**config.mk**
```make
export PLATFORM = ihp-sg13g2
export DESIGN_NAME = motor_cmd_dispatch_flat
export DESIGN_NICKNAME = d
export VERILOG_FILES = /design/src/rtl/motor_cmd_pkg.sv /design/src/rtl/motor_cmd_dispatch_if.sv /design/src/rtl/motor_chan_regs.sv /design/src/rtl/motor_cmd_dispatch.sv /design/src/flat_wrapper.sv
export SDC_FILE = /design/constraint.sdc
export NUM_CORES = 1
export LEC_CHECK = 0
export ABC_AREA = 1
export BUFFER_PORTS_ARGS = -buffer_cell sg13g2_buf_2
export CORE_MARGIN = 25
export CORE_UTILIZATION = 54
export DETAILED_ROUTE_END_ITERATION = 10
export PLACE_DENSITY_LB_ADDON = 0.2
export SLEW_MARGIN = 40
export SYNTH_ARGS = -nofsm -noshare
export SYNTH_HDL_FRONTEND = slang
export SYNTH_SLANG_ARGS = --single-unit
```
**constraint.sdc**
```tcl
create_clock -name CLK -period 5.4 [get_ports CLK]
set_clock_uncertainty 0.1 [all_clocks]
set_input_delay 0.54 -clock CLK [delete_from_list [all_inputs] [get_ports CLK]]
set_output_delay 0.54 -clock CLK [all_outputs]
set_load 0.005 [all_outputs]
```
**src/rtl/motor_cmd_pkg.sv**
```systemverilog
// rtl/motor_cmd_pkg.sv - shared constants and state encoding for the motor command dispatcher
package motor_cmd_pkg;

    localparam int WORD_W      = 16;
    localparam int HDR_IDX_LSB = 0;
    localparam int HDR_DIR_BIT = 4;
    localparam int DAT_ENA_BIT = 13;
    localparam int TYPE_BIT    = 15;

    // Header index that addresses every channel at once
    localparam logic [3:0] BCAST_IDX = 4'hF;

    typedef enum logic {
        IDLE      = 1'b0,
        WAIT_DATA = 1'b1
    } state_t;

endpackage

```
**src/rtl/motor_cmd_dispatch_if.sv**
```systemverilog
// rtl/motor_cmd_dispatch_if.sv - SSP word link between the serial port and the dispatcher
interface motor_cmd_dispatch_if;
    import motor_cmd_pkg::*;

    logic              word_valid;
    logic [WORD_W-1:0] word_data;
    logic [WORD_W-1:0] tx_word;
    logic              cmd_err;

    // SSP side drives received words and reads back the response word
    modport master (
        output word_valid,
        output word_data,
        input  tx_word,
        input  cmd_err
    );

    // Dispatcher side
    modport slave (
        input  word_valid,
        input  word_data,
        output tx_word,
        output cmd_err
    );

endinterface

```
**src/rtl/motor_chan_regs.sv**
```systemverilog
// rtl/motor_chan_regs.sv - divider/direction/enable registers for one motor channel
module motor_chan_regs #(
    parameter int DIV_W = 13
) (
    input  logic             CLK,
    input  logic             reset_n,
    input  logic             commit_en,
    input  logic [DIV_W-1:0] c_div,
    input  logic             c_dir,
    input  logic             c_ena,
    input  logic             limit_lo,
    output logic [DIV_W-1:0] divider,
    output logic             move_dir,
    output logic             step_ena
);

    logic nxt_dir;
    logic nxt_ena;

    // Post-commit view of direction/enable, used by the limit-stop rule
    always_comb begin
        nxt_dir = commit_en ? c_dir : move_dir;
        nxt_ena = commit_en ? c_ena : step_ena;
    end

    // Commit new settings; a set lower limit kills stepping toward it, even on the commit cycle
    always_ff @(posedge CLK or negedge reset_n) begin
        if (!reset_n) begin
            divider  <= '0;
            move_dir <= 1'b0;
            step_ena <= 1'b0;
        end else begin
            if (commit_en) begin
                divider <= c_div;
            end
            move_dir <= nxt_dir;
            step_ena <= nxt_ena & ~(limit_lo & ~nxt_dir);
        end
    end

endmodule

```
**src/rtl/motor_cmd_dispatch.sv**
```systemverilog
// rtl/motor_cmd_dispatch.sv - decodes two-word SSP commands into per-channel step controls
module motor_cmd_dispatch
    import motor_cmd_pkg::*;
#(
    parameter int NUM_MOTORS  = 10,
    parameter int DIV_W       = 13,
    parameter int POS_W       = 20,
    parameter int TIMEOUT_CYC = 100000
) (
    input  logic                        CLK,
    input  logic                        reset_n,
    motor_cmd_dispatch_if.slave         ssp,
    input  logic [NUM_MOTORS*POS_W-1:0] cur_pos_flat,
    input  logic [NUM_MOTORS-1:0]       limit_lo,
    output logic [NUM_MOTORS*DIV_W-1:0] divider_flat,
    output logic [NUM_MOTORS-1:0]       move_dir,
    output logic [NUM_MOTORS-1:0]       step_ena
);

    localparam int               TMR_W    = $clog2(TIMEOUT_CYC + 1);
    localparam logic [TMR_W-1:0] TMR_LAST = TMR_W'(TIMEOUT_CYC - 1);
    localparam logic [TMR_W-1:0] TMR_MAX  = '1;
    localparam logic [3:0]       NUM_IDX  = 4'(NUM_MOTORS);

    state_t             state;
    logic               wv_q;
    logic [3:0]         pend_idx;
    logic               pend_dir;
    logic [TMR_W-1:0]   timer;
    logic [3:0]         rb_idx;
    logic               rb_valid;

    logic               accept;
    logic               hdr_acc;
    logic               dat_acc;
    logic               commit_go;
    logic               pend_ok;
    logic               pend_bcast;
    logic [3:0]         hdr_idx;
    logic [3:0]         rb_sel;
    logic [WORD_W-1:0]  rb_word;
    logic [NUM_MOTORS-1:0] commit_en;
    logic               unused_bits;

    assign unused_bits = ^{ssp.word_data, cur_pos_flat};

    // Rising-edge accept, word classification and per-channel commit strobes
    always_comb begin
        accept     = ssp.word_valid & ~wv_q;
        hdr_acc    = accept & ~ssp.word_data[TYPE_BIT];
        dat_acc    = accept & ssp.word_data[TYPE_BIT];
        hdr_idx    = ssp.word_data[HDR_IDX_LSB +: 4];
        pend_bcast = (pend_idx == BCAST_IDX);
        pend_ok    = (pend_idx < NUM_IDX);
        commit_go  = (state == WAIT_DATA) && dat_acc;
        for (int i = 0; i < NUM_MOTORS; i++) begin
            commit_en[i] = commit_go & (pend_bcast | (pend_idx == 4'(i)));
        end
    end

    // Readback word for the incoming header index, else for the last valid one
    always_comb begin
        rb_sel  = hdr_acc ? hdr_idx : rb_idx;
        rb_word = '0;
        for (int i = 0; i < NUM_MOTORS; i++) begin
            if (rb_sel == 4'(i)) begin
                rb_word = {limit_lo[i], cur_pos_flat[i*POS_W + POS_W-2 -: WORD_W-1]};
            end
        end
    end

    // Command FSM: header/data pairing, timeout and error pulse
    always_ff @(posedge CLK or negedge reset_n) begin
        if (!reset_n) begin
            state       <= IDLE;
            wv_q        <= 1'b0;
            pend_idx    <= '0;
            pend_dir    <= 1'b0;
            timer       <= '0;
            ssp.cmd_err <= 1'b0;
        end else begin
            wv_q        <= ssp.word_valid;
            ssp.cmd_err <= 1'b0;
            case (state)
                IDLE: begin
                    if (hdr_acc) begin
                        pend_idx <= hdr_idx;
                        pend_dir <= ssp.word_data[HDR_DIR_BIT];
                        timer    <= '0;
                        state    <= WAIT_DATA;
                    end else if (dat_acc) begin
                        ssp.cmd_err <= 1'b1;
                    end
                end
                WAIT_DATA: begin
                    if (hdr_acc) begin
                        pend_idx <= hdr_idx;
                        pend_dir <= ssp.word_data[HDR_DIR_BIT];
                        timer    <= '0;
                    end else if (dat_acc) begin
                        state <= IDLE;
                        if (!(pend_ok || pend_bcast)) begin
                            ssp.cmd_err <= 1'b1;
                        end
                    end else if (timer == TMR_LAST) begin
                        state       <= IDLE;
                        ssp.cmd_err <= 1'b1;
                    end else if (timer != TMR_MAX) begin
                        timer <= timer + 1'b1;
                    end
                end
                default: state <= IDLE;
            endcase
        end
    end

    // Response word: position/limit of the addressed channel, or the limit bank
    always_ff @(posedge CLK or negedge reset_n) begin
        if (!reset_n) begin
            ssp.tx_word <= '0;
            rb_idx      <= '0;
            rb_valid    <= 1'b0;
        end else if (hdr_acc) begin
            if (hdr_idx < NUM_IDX) begin
                ssp.tx_word <= rb_word;
                rb_idx      <= hdr_idx;
                rb_valid    <= 1'b1;
            end else begin
                ssp.tx_word <= WORD_W'(limit_lo);
                rb_valid    <= 1'b0;
            end
        end else if (state == IDLE && rb_valid) begin
            ssp.tx_word <= rb_word;
        end
    end

    for (genvar g = 0; g < NUM_MOTORS; g++) begin : g_chan
        motor_chan_regs #(
            .DIV_W (DIV_W)
        ) u_chan (
            .CLK       (CLK),
            .reset_n   (reset_n),
            .commit_en (commit_en[g]),
            .c_div     (ssp.word_data[DIV_W-1:0]),
            .c_dir     (pend_dir),
            .c_ena     (ssp.word_data[DAT_ENA_BIT]),
            .limit_lo  (limit_lo[g]),
            .divider   (divider_flat[g*DIV_W +: DIV_W]),
            .move_dir  (move_dir[g]),
            .step_ena  (step_ena[g])
        );
    end

endmodule
```
**src/flat_wrapper.sv**
```systemverilog
// flat-port wrapper written by rule: the top's interface ports become plain ports
module motor_cmd_dispatch_flat import motor_cmd_pkg::*;
#(
    parameter int NUM_MOTORS  = 10,
    parameter int DIV_W       = 13,
    parameter int POS_W       = 20,
    parameter int TIMEOUT_CYC = 100000
)
  (CLK, reset_n, cur_pos_flat, limit_lo, divider_flat, move_dir, step_ena, ssp_word_valid, ssp_word_data, ssp_tx_word, ssp_cmd_err);
  motor_cmd_dispatch_if ssp_i ();
  input  logic CLK;
  input  logic reset_n;
  input  logic [NUM_MOTORS*POS_W-1:0] cur_pos_flat;
  input  logic [NUM_MOTORS-1:0] limit_lo;
  output logic [NUM_MOTORS*DIV_W-1:0] divider_flat;
  output logic [NUM_MOTORS-1:0] move_dir;
  output logic [NUM_MOTORS-1:0] step_ena;
  input wire logic [$bits(ssp_i.word_valid)-1:0] ssp_word_valid;
  input wire logic [$bits(ssp_i.word_data)-1:0] ssp_word_data;
  output wire logic [$bits(ssp_i.tx_word)-1:0] ssp_tx_word;
  output wire logic [$bits(ssp_i.cmd_err)-1:0] ssp_cmd_err;
  assign ssp_i.word_valid = ssp_word_valid;
  assign ssp_i.word_data = ssp_word_data;
  assign ssp_tx_word = ssp_i.tx_word;
  assign ssp_cmd_err = ssp_i.cmd_err;
  motor_cmd_dispatch #(.NUM_MOTORS(NUM_MOTORS), .DIV_W(DIV_W), .POS_W(POS_W), .TIMEOUT_CYC(TIMEOUT_CYC)) u_core (.CLK(CLK), .reset_n(reset_n), .ssp(ssp_i), .cur_pos_flat(cur_pos_flat), .limit_lo(limit_lo), .divider_flat(divider_flat), .move_dir(move_dir), .step_ena(step_ena));
endmodule
```
==> reports/results.txt, run 1 <==
Final Power - 4.38 mW
Hold crit path type - input port to flip-flop
Drt via density - 6.04
Gate Count Post-Synth - 1,053
Fin nets - 1,710
CTS-repair resized insts - 0
Failing checks - max-fanout violations
Num ports - 396
Buffers on Ports - 344
Postcts setup bufs - 0
Vias in the first global route - 9,032
Synthesized cell area - 0.0168 mm²
Antenna-violating nets left - 0
Cell Pwr Density - 203 mW/mm²
Post-CTS Hold Buffers - 0
Area Overhead vs Synth - 28.7%
Max Slew Vio Count - 0
Height of the die - 226 µm
Critical path's most frequent cell - buf_1
Worst Hold Slack - 0.166 ns
Max-fanout violation count - 1
WL/cell - 31.5 µm
Flops & latches, synth - 196
CTS sink cnt - 196
Global-route wire length before repair - 67.9 mm
Post-Route Setup TNS - 0 ns
Arr. time, crit path - 2.71 ns
H-tree depth - 5
Netlist cell types - 28
CTS Buf Count - 49
Clock root buffer - buf_8
Largest net degree at the start of global routing - 17
Sequential share of the synthesized area - 57.2%
DRT iter0 DRCs - 482
Initial antenna violation count - 0
Cell family with most CP delay - simple AND/OR/NAND/NOR gates
Leak pwr - 705 nW
Post-detail-place hpwl - 38.7 mm
Avg Cell Area, Syn - 15.9 µm²
Share of cells above drive strength 1 - 28.4%
Vias post-DR - 8,954
Largest stage delay, worst path - 0.33 ns
CORE AREA - 0.0305 mm²
Clock Latency Late Sink - 0.37 ns
Clock edge transition at the registers on the reported setup and hold paths - 0.03 ns
CTS Buffer Depth - 3
MaxCap Viol Count - 0
Final setup violation count - 0
Worst-Margin Slew - 0.402 ns
Achievable Freq - 0.389 GHz
Critical path, cell by cell - buf_2 > inv_1 > nor3_1 > buf_1 > buf_1 > o21ai_1 > nor2_1 > nand2_1 > inv_1 > buf_1 > a22oi_1 > and2_1 > nand4_1 > nand3_1 > o21ai_1
Critical Path RT - 5.54 ns
RSZ-0062 raised after global routing - false
Final wirelength - 46.8 mm
Dominant synthesized flop cell - dfrbpq_1
Final worst path period need - 2.57 ns
GPL Wtd Cong - 0.649
CP max FO - 8
Taps Inserted - 0
Kind of critical path - input port to flip-flop
Router iterations before antenna repair - 5
Run status - finished, violations left
GR Util All Layers - 11.8%
Slew Limit Headroom - 84.0%
Final Hold Viols - 0
Initial core utilization - 54.9%
Synth warn - 1
CTS tree - done
Crit end category - flip-flop
DIE AREA - 0.0512 mm²
CP max stage cell - nor3_1
Startpoint Class - input port
Crit share post-route - 47.6%
DRC viols - 0
Max IR drop VDD - 0.00589 V
Remaining Overflow, GRT - 0
Mapped Nets - 1,282
Worst Path Buf+Inv - 6
Antenna Cells - 0
# rows - 46
Die Span X - 226 µm
-- metrics by stage --
| stage | instances | instance area (µm²) | util (%) | setup WS (ns) |
|---|---|---|---|---|
| global route | 1483 | 21600 | 70.7 | 2.61 |
| CTS | 1483 | 21600 | 70.7 | 2.88 |
| detailed placement | 1430 | 20100 | 65.7 | 2.49 |
| global placement | 1430 | 20100 | 65.7 | 2.53 |
| floorplan | 1053 | 16800 | - | 3.45 |
| finish | 1483 | 21600 | 70.7 | 2.83 |
-- synth_stat cells, types with 2 or more instances --
| library cell | n | share of area (%) |
|---|---|---|
| nand2_2 | 24 | 1.6 |
| nor2b_1 | 41 | 2.2 |
| nand2b_1 | 4 | 0.22 |
| a21oi_1 | 53 | 2.9 |
| nor2_1 | 58 | 2.5 |
| buf_2 | 5 | 0.27 |
| a221oi_1 | 12 | 1.0 |
| dfrbpq_1 | 196 | 57 |
| nor3_2 | 3 | 0.29 |
| nand3_1 | 28 | 1.5 |
| o21ai_1 | 176 | 9.5 |
| inv_1 | 94 | 3.0 |
| nor3_1 | 16 | 0.87 |
| and2_1 | 5 | 0.27 |
| nand4_1 | 14 | 0.91 |
| a22oi_1 | 38 | 2.5 |
| nor4_1 | 11 | 0.71 |
| nand2_1 | 195 | 8.4 |
| buf_1 | 70 | 3.0 |
| mux2_1 | 2 | 0.22 |
-- layer usage --
layer | global-route usage, % | up-vias | wire (µm)
Metal5 | 0 | - | 0
Metal4 | 0.256 | 0 | 1760
Metal3 | 19.9 | 234 | 22400
Metal2 | 28.0 | 4197 | 22600
Metal1 | - | 4523 | -
-- sequential cells by signal (all words and copies together), names as in the netlist --
signal,count
u_core.g_chan.u_chan.divider,130
u_core.g_chan.u_chan.move_dir,10
u_core.g_chan.u_chan.step_ena,10
u_core.pend_dir,1
u_core.pend_idx,4
u_core.rb_idx,4
u_core.rb_valid,1
u_core.ssp.cmd_err,1
u_core.ssp.tx_word,16
u_core.state,1
u_core.timer,17
u_core.wv_q,1
-- final cells by class --
type	count	area [µm²]
sequential	196	9600
fill	1471	8950
multi-input combinational	684	6020
timing repair buffer	455	3930
clock buffer	49	1500
inverter	95	519
clock inverter	4	21.8
-- power breakdown --
group | total [mW] | internal [mW] | switching, mW
Clock | 1.32 | 0.881 | 0.436
Combinational | 0.628 | 0.284 | 0.344
Sequential | 2.44 | 2.34 | 0.0940
Total | 4.38 | 3.51 | 0.873
-- logic make-up after synthesis --
| logic type | Yosys count | share of synthesized area [%] |
|---|---|---|
| AOI/OAI and AO/OA | 280 | 16.0 |
| DFF | 196 | 57.2 |
| xor gates and xnor gates | 1 | 0.0865 |
| and+or+nand+nor | 401 | 19.6 |
| muxes | 2 | 0.216 |
| buffers and inverters | 173 | 6.89 |
-- cell usage in the layout (no fill, tap or decap), drive strengths merged --
master	instances
a21o	1
a21oi	53
a221oi	12
a22oi	38
and2	5
buf	504
dfrbpq	196
inv	99
mux2	2
nand2	219
nand2b	4
nand3	28
nand3b	1
nand4	14
nor2	58
nor2b	41
nor3	19
nor4	11
o21ai	176
or2	1
xnor2	1
-- final timing paths --
kind	start	endpoint	slack, ns	cells past startpoint
max in group asynchronous	reset_n	u_core.g_chan[7].u_chan.divider[9]	3.51	7
min reg2reg	u_core.g_chan[8].u_chan.divider[7]	u_core.g_chan[8].u_chan.divider[7]	0.19	2
min in group asynchronous	reset_n	u_core.g_chan[4].u_chan.divider[10]	0.33	1
min	ssp_word_valid	u_core.wv_q	0.17	1
max	ssp_word_valid	u_core.ssp.tx_word[4]	2.83	15
max reg2reg	u_core.wv_q	u_core.ssp.tx_word[4]	2.90	13
No activity file was read; power rests on OpenSTA's default activity.
==> run 2: changes to the inputs <==
- ABC_AREA: 1 -> 0
- CORE_UTILIZATION: 54 -> 46
- clock period: 5.4 -> 2.3 ns (I/O delays scaled with it)
==> reports/results.txt, run 2 <==
Initial antenna violation count - 0
Vias post-DR - 8,083
Xor and xnor area share after synthesis - 0.335%
H-tree depth - 5
Routed Metal2 length - 22.9 mm
Worst Setup EP - u_core.ssp.tx_word[13]
Internal Power - 8.41 mW
Critical path, cell by cell - dlygate4sd3_1 > buf_2 > nor2b_2 > nand2b_2 > buf_2 > and2_1 > buf_1 > a21o_1 > a221oi_1 > dlygate4sd3_1 > a22oi_1
WP depth - 11
R2R depth - 9
Critical Path RT - 2.45 ns
Clock root buffer - buf_8
Comb power frac - 15.3%
Area Overhead vs Synth - 29.7%
Synth warn - 1
Crit path from - ssp_word_valid
MaxCap Viol Count - 0
Kind of critical path - input port to flip-flop
Largest family of logic cells by synthesized area - multiplexers
Remaining Overflow, GRT - 0
Top cells by count, synth - dfrbpq_1 (196), mux2_1 (155), a22oi_1 (55)
Hold crit path type - input port to flip-flop
Antenna-violating nets left - 0
Worst-Margin Slew - 0.640 ns
Sw Ratio - 19.4%
Vias in the first global route - 8,654
CTS tree - done
Largest registers - u_core.g_chan.u_chan.divider: 130 flops, u_core.timer: 17 flops, u_core.ssp.tx_word: 16 flops
Max-fanout violation count - 1
Most frequent cells in the layout - buf_2 (355), dfrbpq_1 (196), mux2_1 (155)
Most common cell in the netlist - dfrbpq_1
RSZ-0062 raised after global routing - false
Synth area leader - dfrbpq_1
Startpoint Class - input port
Post-detail-place hpwl - 40.2 mm
Post-Route Setup TNS - 0 ns
CP max stage cell - dlygate4sd3_1
CP max FO - 8
Global-route wire length before repair - 69.8 mm
Slew Limit Headroom - 74.5%
Gate Count Post-Synth - 859
Biggest register - u_core.g_chan.u_chan.divider
Multiplexer area fraction after synthesis - 16.4%
Sequential share of the synthesized area - 55.5%
Metal4 WL - 970 µm
CTS sink cnt - 196
DRC viols - 0
Largest net degree at the start of global routing - 17
Final worst path period need - 2.12 ns
Avg Cell Area, Syn - 20.2 µm²
Critical R2R Capture - u_core.ssp.tx_word[13]
Fin util - 61.4%
WL/cell - 37.9 µm
Max IR drop VDD - 0.00720 V
Commonest non-fill, non-tap cell in the layout - buf_2
Clock network power share - 29.7%
Crit end category - flip-flop
GR Util All Layers - 10.6%
Initial core utilization - 47.3%
Final Hold Viols - 0
Max FFs per register - 130
Final setup violation count - 0
Simple-Gate Fraction of Synth Area - 11.9%
Final wirelength - 49.3 mm
Buffers on Ports - 344
Dominant synthesized flop cell - dfrbpq_1
Cell Pwr Density - 465 mW/mm²
Worst Hold Slack - 0.00885 ns
Die Span X - 244 µm
Worst Path Buf+Inv - 5
Router iterations before antenna repair - 7
Final Power - 10.4 mW
DIE AREA - 0.0595 mm²
WL Metal3 - 25.3 mm
CTS Buf Count - 49
GPL Wtd Cong - 0.686
Arr. time, crit path - 2.26 ns
Share of cells above drive strength 1 - 32.3%
CORE AREA - 0.0366 mm²
Crit share post-route - 92.1%
Taps Inserted - 0
Fin nets - 1,525
Reg-to-Reg Start - u_core.wv_q
CTS Buffer Depth - 3
Top cell type's share of synthesized area - 55.5%
Synthesized cell area - 0.0173 mm²
Num ports - 396
Leak pwr - 1050 nW
Postcts setup bufs - 0
Mapped Nets - 1,088
Drt via density - 6.23
Largest stage delay, worst path - 0.42 ns
Clock Latency Late Sink - 0.37 ns
Height of the die - 244 µm
Worst reg-to-reg setup slack - 0.36 ns
Compound-Gate Fraction of Synth Area - 9.14%
Fill cell count - 1,824
Antenna Cells - 0
Run status - finished, violations left
Sequential power share - 55.0%
Net Switching - 2.02 mW
Flops & latches, synth - 196
Netlist cell types - 34
Max Slew Vio Count - 0
Failing checks - max-fanout violations
Cell family with most CP delay - buffers and inverters
Achievable Freq - 0.472 GHz
# rows - 50
Clock edge transition at the registers on the reported setup and hold paths - 0.03 ns
Top area cells in the synthesized netlist - dfrbpq_1 (55%), mux2_1 (16%), a22oi_1 (3.4%), buf_2 (2.4%), o21ai_1 (2.1%)
DRT iter0 DRCs - 452
## run 2: cell types whose count changed in the layout (fill, tap and decap cells not counted), moves of 14 or more
cell           change
nand2_1          -169
mux2_1           +153
o21ai_1          -136
inv_1             -64
dlygate4sd3_1     +37
nor2b_1           -35
and4_1            +24
nand2_2           -24
nor2_1            -22
a21oi_1           -21
a22oi_1           +17
and2_1            +17
nand2b_1          +17
buf_1             -14
## run 2: area by class of cell
cell class,count,area [µm²],area share (%)
clock buffer,49,1500,6.70
clock inverter,4,21.8,0.0970
inverter,30,163,0.727
multi-input combinational,525,6540,29.1
sequential,196,9600,42.8
timing repair buffer,494,4620,20.6
## run 2: power by group through the flow
stage	clock [mW]	combinational (mW)	sequential, mW
3_5_place_dp	0	1.54	5.77
2_1_floorplan	0	0.714	5.71
6_report	3.10	1.59	5.74
4_1_cts	3.12	1.60	5.74
3_3_place_gp	0	1.52	5.77
5_1_grt	3.26	1.73	5.79
## run 2: worst min-delay path by stage
stage / from / end / slack, ns / cells past startpoint
global route: limit_lo[3] / u_core.ssp.tx_word[15] / 0.004 / 3
detailed placement: u_core.g_chan[1].u_chan.divider[0] / u_core.g_chan[1].u_chan.divider[0] / 0.18 / 2
finish: limit_lo[3] / u_core.ssp.tx_word[15] / 0.009 / 3
global placement: u_core.g_chan[4].u_chan.divider[0] / u_core.g_chan[4].u_chan.divider[0] / 0.17 / 2
floorplan: ssp_word_valid / u_core.wv_q / 0.16 / 0
CTS: limit_lo[3] / u_core.ssp.tx_word[15] / 0.0003 / 3
## run 2: cell families (layout without fill, tap and decap cells)
logic type                after synthesis  count (layout)
DFF                                   196             196
buffers and inverters                 138             577
xor gates and xnor gates                4               4
muxes                                 156             156
AOI/OAI and AO/OA                     151             151
and+or+nand+nor                       214             214
## run 2: timing repair
item                       4_1_cts  5_1_grt
hold buffers                    37        0
setup endpoints to repair        0        2
gates resized for setup          0        1
hold endpoints to repair        43        0
## run 2: worst reg2reg max path: cells and delay by family, from the launching register on
kind	cells	stage delay (ns)
AO/OA/AOI/OAI	3	0.30
buffers and inverters	3	0.79
flip-flops	1	0.19
AND/OR/NAND/NOR	3	0.43
## run 2: stage by stage
step                instance area, µm²  setup WS, ns  instances
CTS                              22400         0.158       1298
detailed placement               20300         0.395       1208
global placement                 20300         0.424       1208
floorplan                        17300         0.860        859
finish                           22500         0.183       1298
global route                     22500        0.0553       1298
## run 2: per-layer routing
metal / vias up / share of wire (%) / global-route usage (%)
Metal5: - / 0.15 / 0
Metal4: 7 / 2.0 / 0
Metal3: 167 / 51 / 19.8
Metal2: 3840 / 46 / 23.0
Metal1: 4069 / - / -
==> run 3: changes to the inputs <==
- ABC_AREA: 0 -> 1
- CORE_UTILIZATION: 46 -> 50
- RECOVER_POWER: unset -> 50
- clock period: 2.3 -> 1.96 ns (I/O delays scaled with it)
==> reports/results.txt, run 3 (synthesis results as in run 1) <==
Drt via density - 5.90
Global-route wire length before repair - 70.9 mm
CTS tree - done
RSZ-0062 raised after global routing - true
Kind of critical path - input port to flip-flop
Top layer in use - Metal5
Achievable Freq - 0.539 GHz
Max-fanout violation count - 1
Final wirelength - 48.8 mm
Clock root buffer - buf_8
Max FFs per register - 130
CTS sink cnt - 196
Num ports - 396
Metal4 WL - 1.21 mm
GR Util All Layers - 11.5%
Taps Inserted - 0
Critical path, cell by cell - dlygate4sd3_1 > buf_2 > inv_1 > nor2_1 > nand3_1 > inv_1 > buf_1 > nand2_2 > a21oi_1 > a21oi_1 > dlygate4sd3_1
DRT iter0 DRCs - 584
Buffers on Ports - 344
GPL Wtd Cong - 0.638
Startpoint Class - input port
Fin nets - 1,785
H-tree depth - 5
Final Hold Viols - 0
Arr. time, crit path - 2.01 ns
Area Overhead vs Synth - 34.3%
# rows - 48
Leak pwr - 822 nW
Initial core utilization - 50.7%
Height of the die - 233 µm
Crit end category - flip-flop
Most frequent cells in the layout - buf_2 (358), dfrbpq_1 (196), nand2_1 (190)
Post-detail-place hpwl - 39.8 mm
Worst-Margin Slew - 0.306 ns
MaxCap Viol Count - 0
CP max stage cell - dlygate4sd3_1
Clock Latency Late Sink - 0.37 ns
Max Slew Vio Count - 0
Cell Pwr Density - 540 mW/mm²
Hold crit path type - input port to flip-flop
Critical Path RT - 2.11 ns
Antenna-violating nets left - 0
DP Area - 0.0205 mm²
Initial antenna violation count - 0
DIE AREA - 0.0544 mm²
CP max FO - 8
CTS Buffer Depth - 3
Largest stage delay, worst path - 0.39 ns
DRC viols - 0
Failing checks - max-fanout violations
Share of cells above drive strength 1 - 29.1%
Cell family with most CP delay - buffers and inverters
Die Span X - 233 µm
Routed Metal2 length - 24.9 mm
WL/cell - 31.3 µm
WL Metal3 - 22.7 mm
Vias post-DR - 9,197
Largest net degree at the start of global routing - 17
Final setup violation count - 0
Hold path depth - 5
Slew Limit Headroom - 87.8%
Fill cell count - 1,627
CORE AREA - 0.0331 mm²
Remaining Overflow, GRT - 0
Sequential Area - 0.00960 mm²
Max IR drop VDD - 0.00686 V
Antenna Cells - 0
Router iterations before antenna repair - 4
Largest registers - u_core.g_chan.u_chan.divider: 130 flops, u_core.timer: 17 flops, u_core.ssp.tx_word: 16 flops
R2R depth - 8
Clock edge transition at the registers on the reported setup and hold paths - 0.03 ns
Final worst path period need - 1.85 ns
Commonest non-fill, non-tap cell in the layout - buf_2
Post-Route Setup TNS - 0 ns
Post-Layout Inst Area - 0.0225 mm²
Biggest register - u_core.g_chan.u_chan.divider
WP depth - 11
Worst Path Buf+Inv - 6
Area occupied by multi-input gates - 0.00607 mm²
Crit share post-route - 94.6%
CTS Buf Count - 49
Vias in the first global route - 9,503
Run status - finished, violations left
==> run 3: cell types whose count changed in the layout (fill, tap and decap cells not counted), sizes merged, moves of 34 or more <==
cell,previous run,this run
nand2,26,219
mux2,156,2
o21ai,40,176
inv,34,99
buf,506,553
nor2b,7,41
==> run 3: repair_timing <==
action,4_1_cts,5_1_grt
gates resized for setup,0,18
hold buffers,26,0
setup buffers,0,2
hold endpoints to repair,33,0
setup endpoints to repair,0,20
==> run 3: cell type report <==
type,count,share of cell area [%]
clock buffers,49,6.68
repair buffers,530,21.3
inverters,95,2.32
flip-flops and latches,196,42.6
multi-input cells,684,26.9
clock inverters,4,0.0966
==> run 3: stage by stage <==
stage	utilization (%)	total power, mW	worst slack [ns]	cells	hold slack (ns)
floorplan	-	7.42	0.203	1053	0.128
finish	68.1	12.2	0.106	1558	0.0290
global placement	62.0	8.48	0.0987	1477	0.176
detailed placement	62.0	8.54	0.0185	1477	0.180
CTS	67.9	12.2	0.00409	1556	0.000961
global route	68.1	12.6	-0.00765	1558	0.00427
==> run 3: worst paths after layout <==
path / from / to / slack (ns)
max: ssp_word_valid / u_core.g_chan[6].u_chan.step_ena / 0.11
min: cur_pos_flat[130] / u_core.ssp.tx_word[6] / 0.03
max reg2reg: u_core.pend_idx[1] / u_core.g_chan[6].u_chan.step_ena / 0.20
min reg2reg: u_core.g_chan[6].u_chan.divider[5] / u_core.g_chan[6].u_chan.divider[5] / 0.19
max in group asynchronous: reset_n / u_core.timer[16] / 0.87
min in group asynchronous: reset_n / u_core.g_chan[3].u_chan.divider[2] / 0.21
==> run 3: worst reg2reg max path, delay by kind of cell (launching register included) <==
kind,cells,stage delay (ns)
buf+inv,2,0.49
simple gates,3,0.49
compound gates,3,0.35
flops,1,0.20
==> run 3: layer usage <==
metal | global-route usage (%) | vias to the layer above
Metal5 | 0 | -
Metal4 | 0.368 | 2
Metal3 | 19.1 | 183
Metal2 | 27.6 | 4336
Metal1 | - | 4676
==> run 3: report_power, final <==
group	total [mW]	internal [mW]	switching, mW
registers	6.72	6.45	0.267
logic	1.81	0.839	0.972
clock network	3.64	2.43	1.21
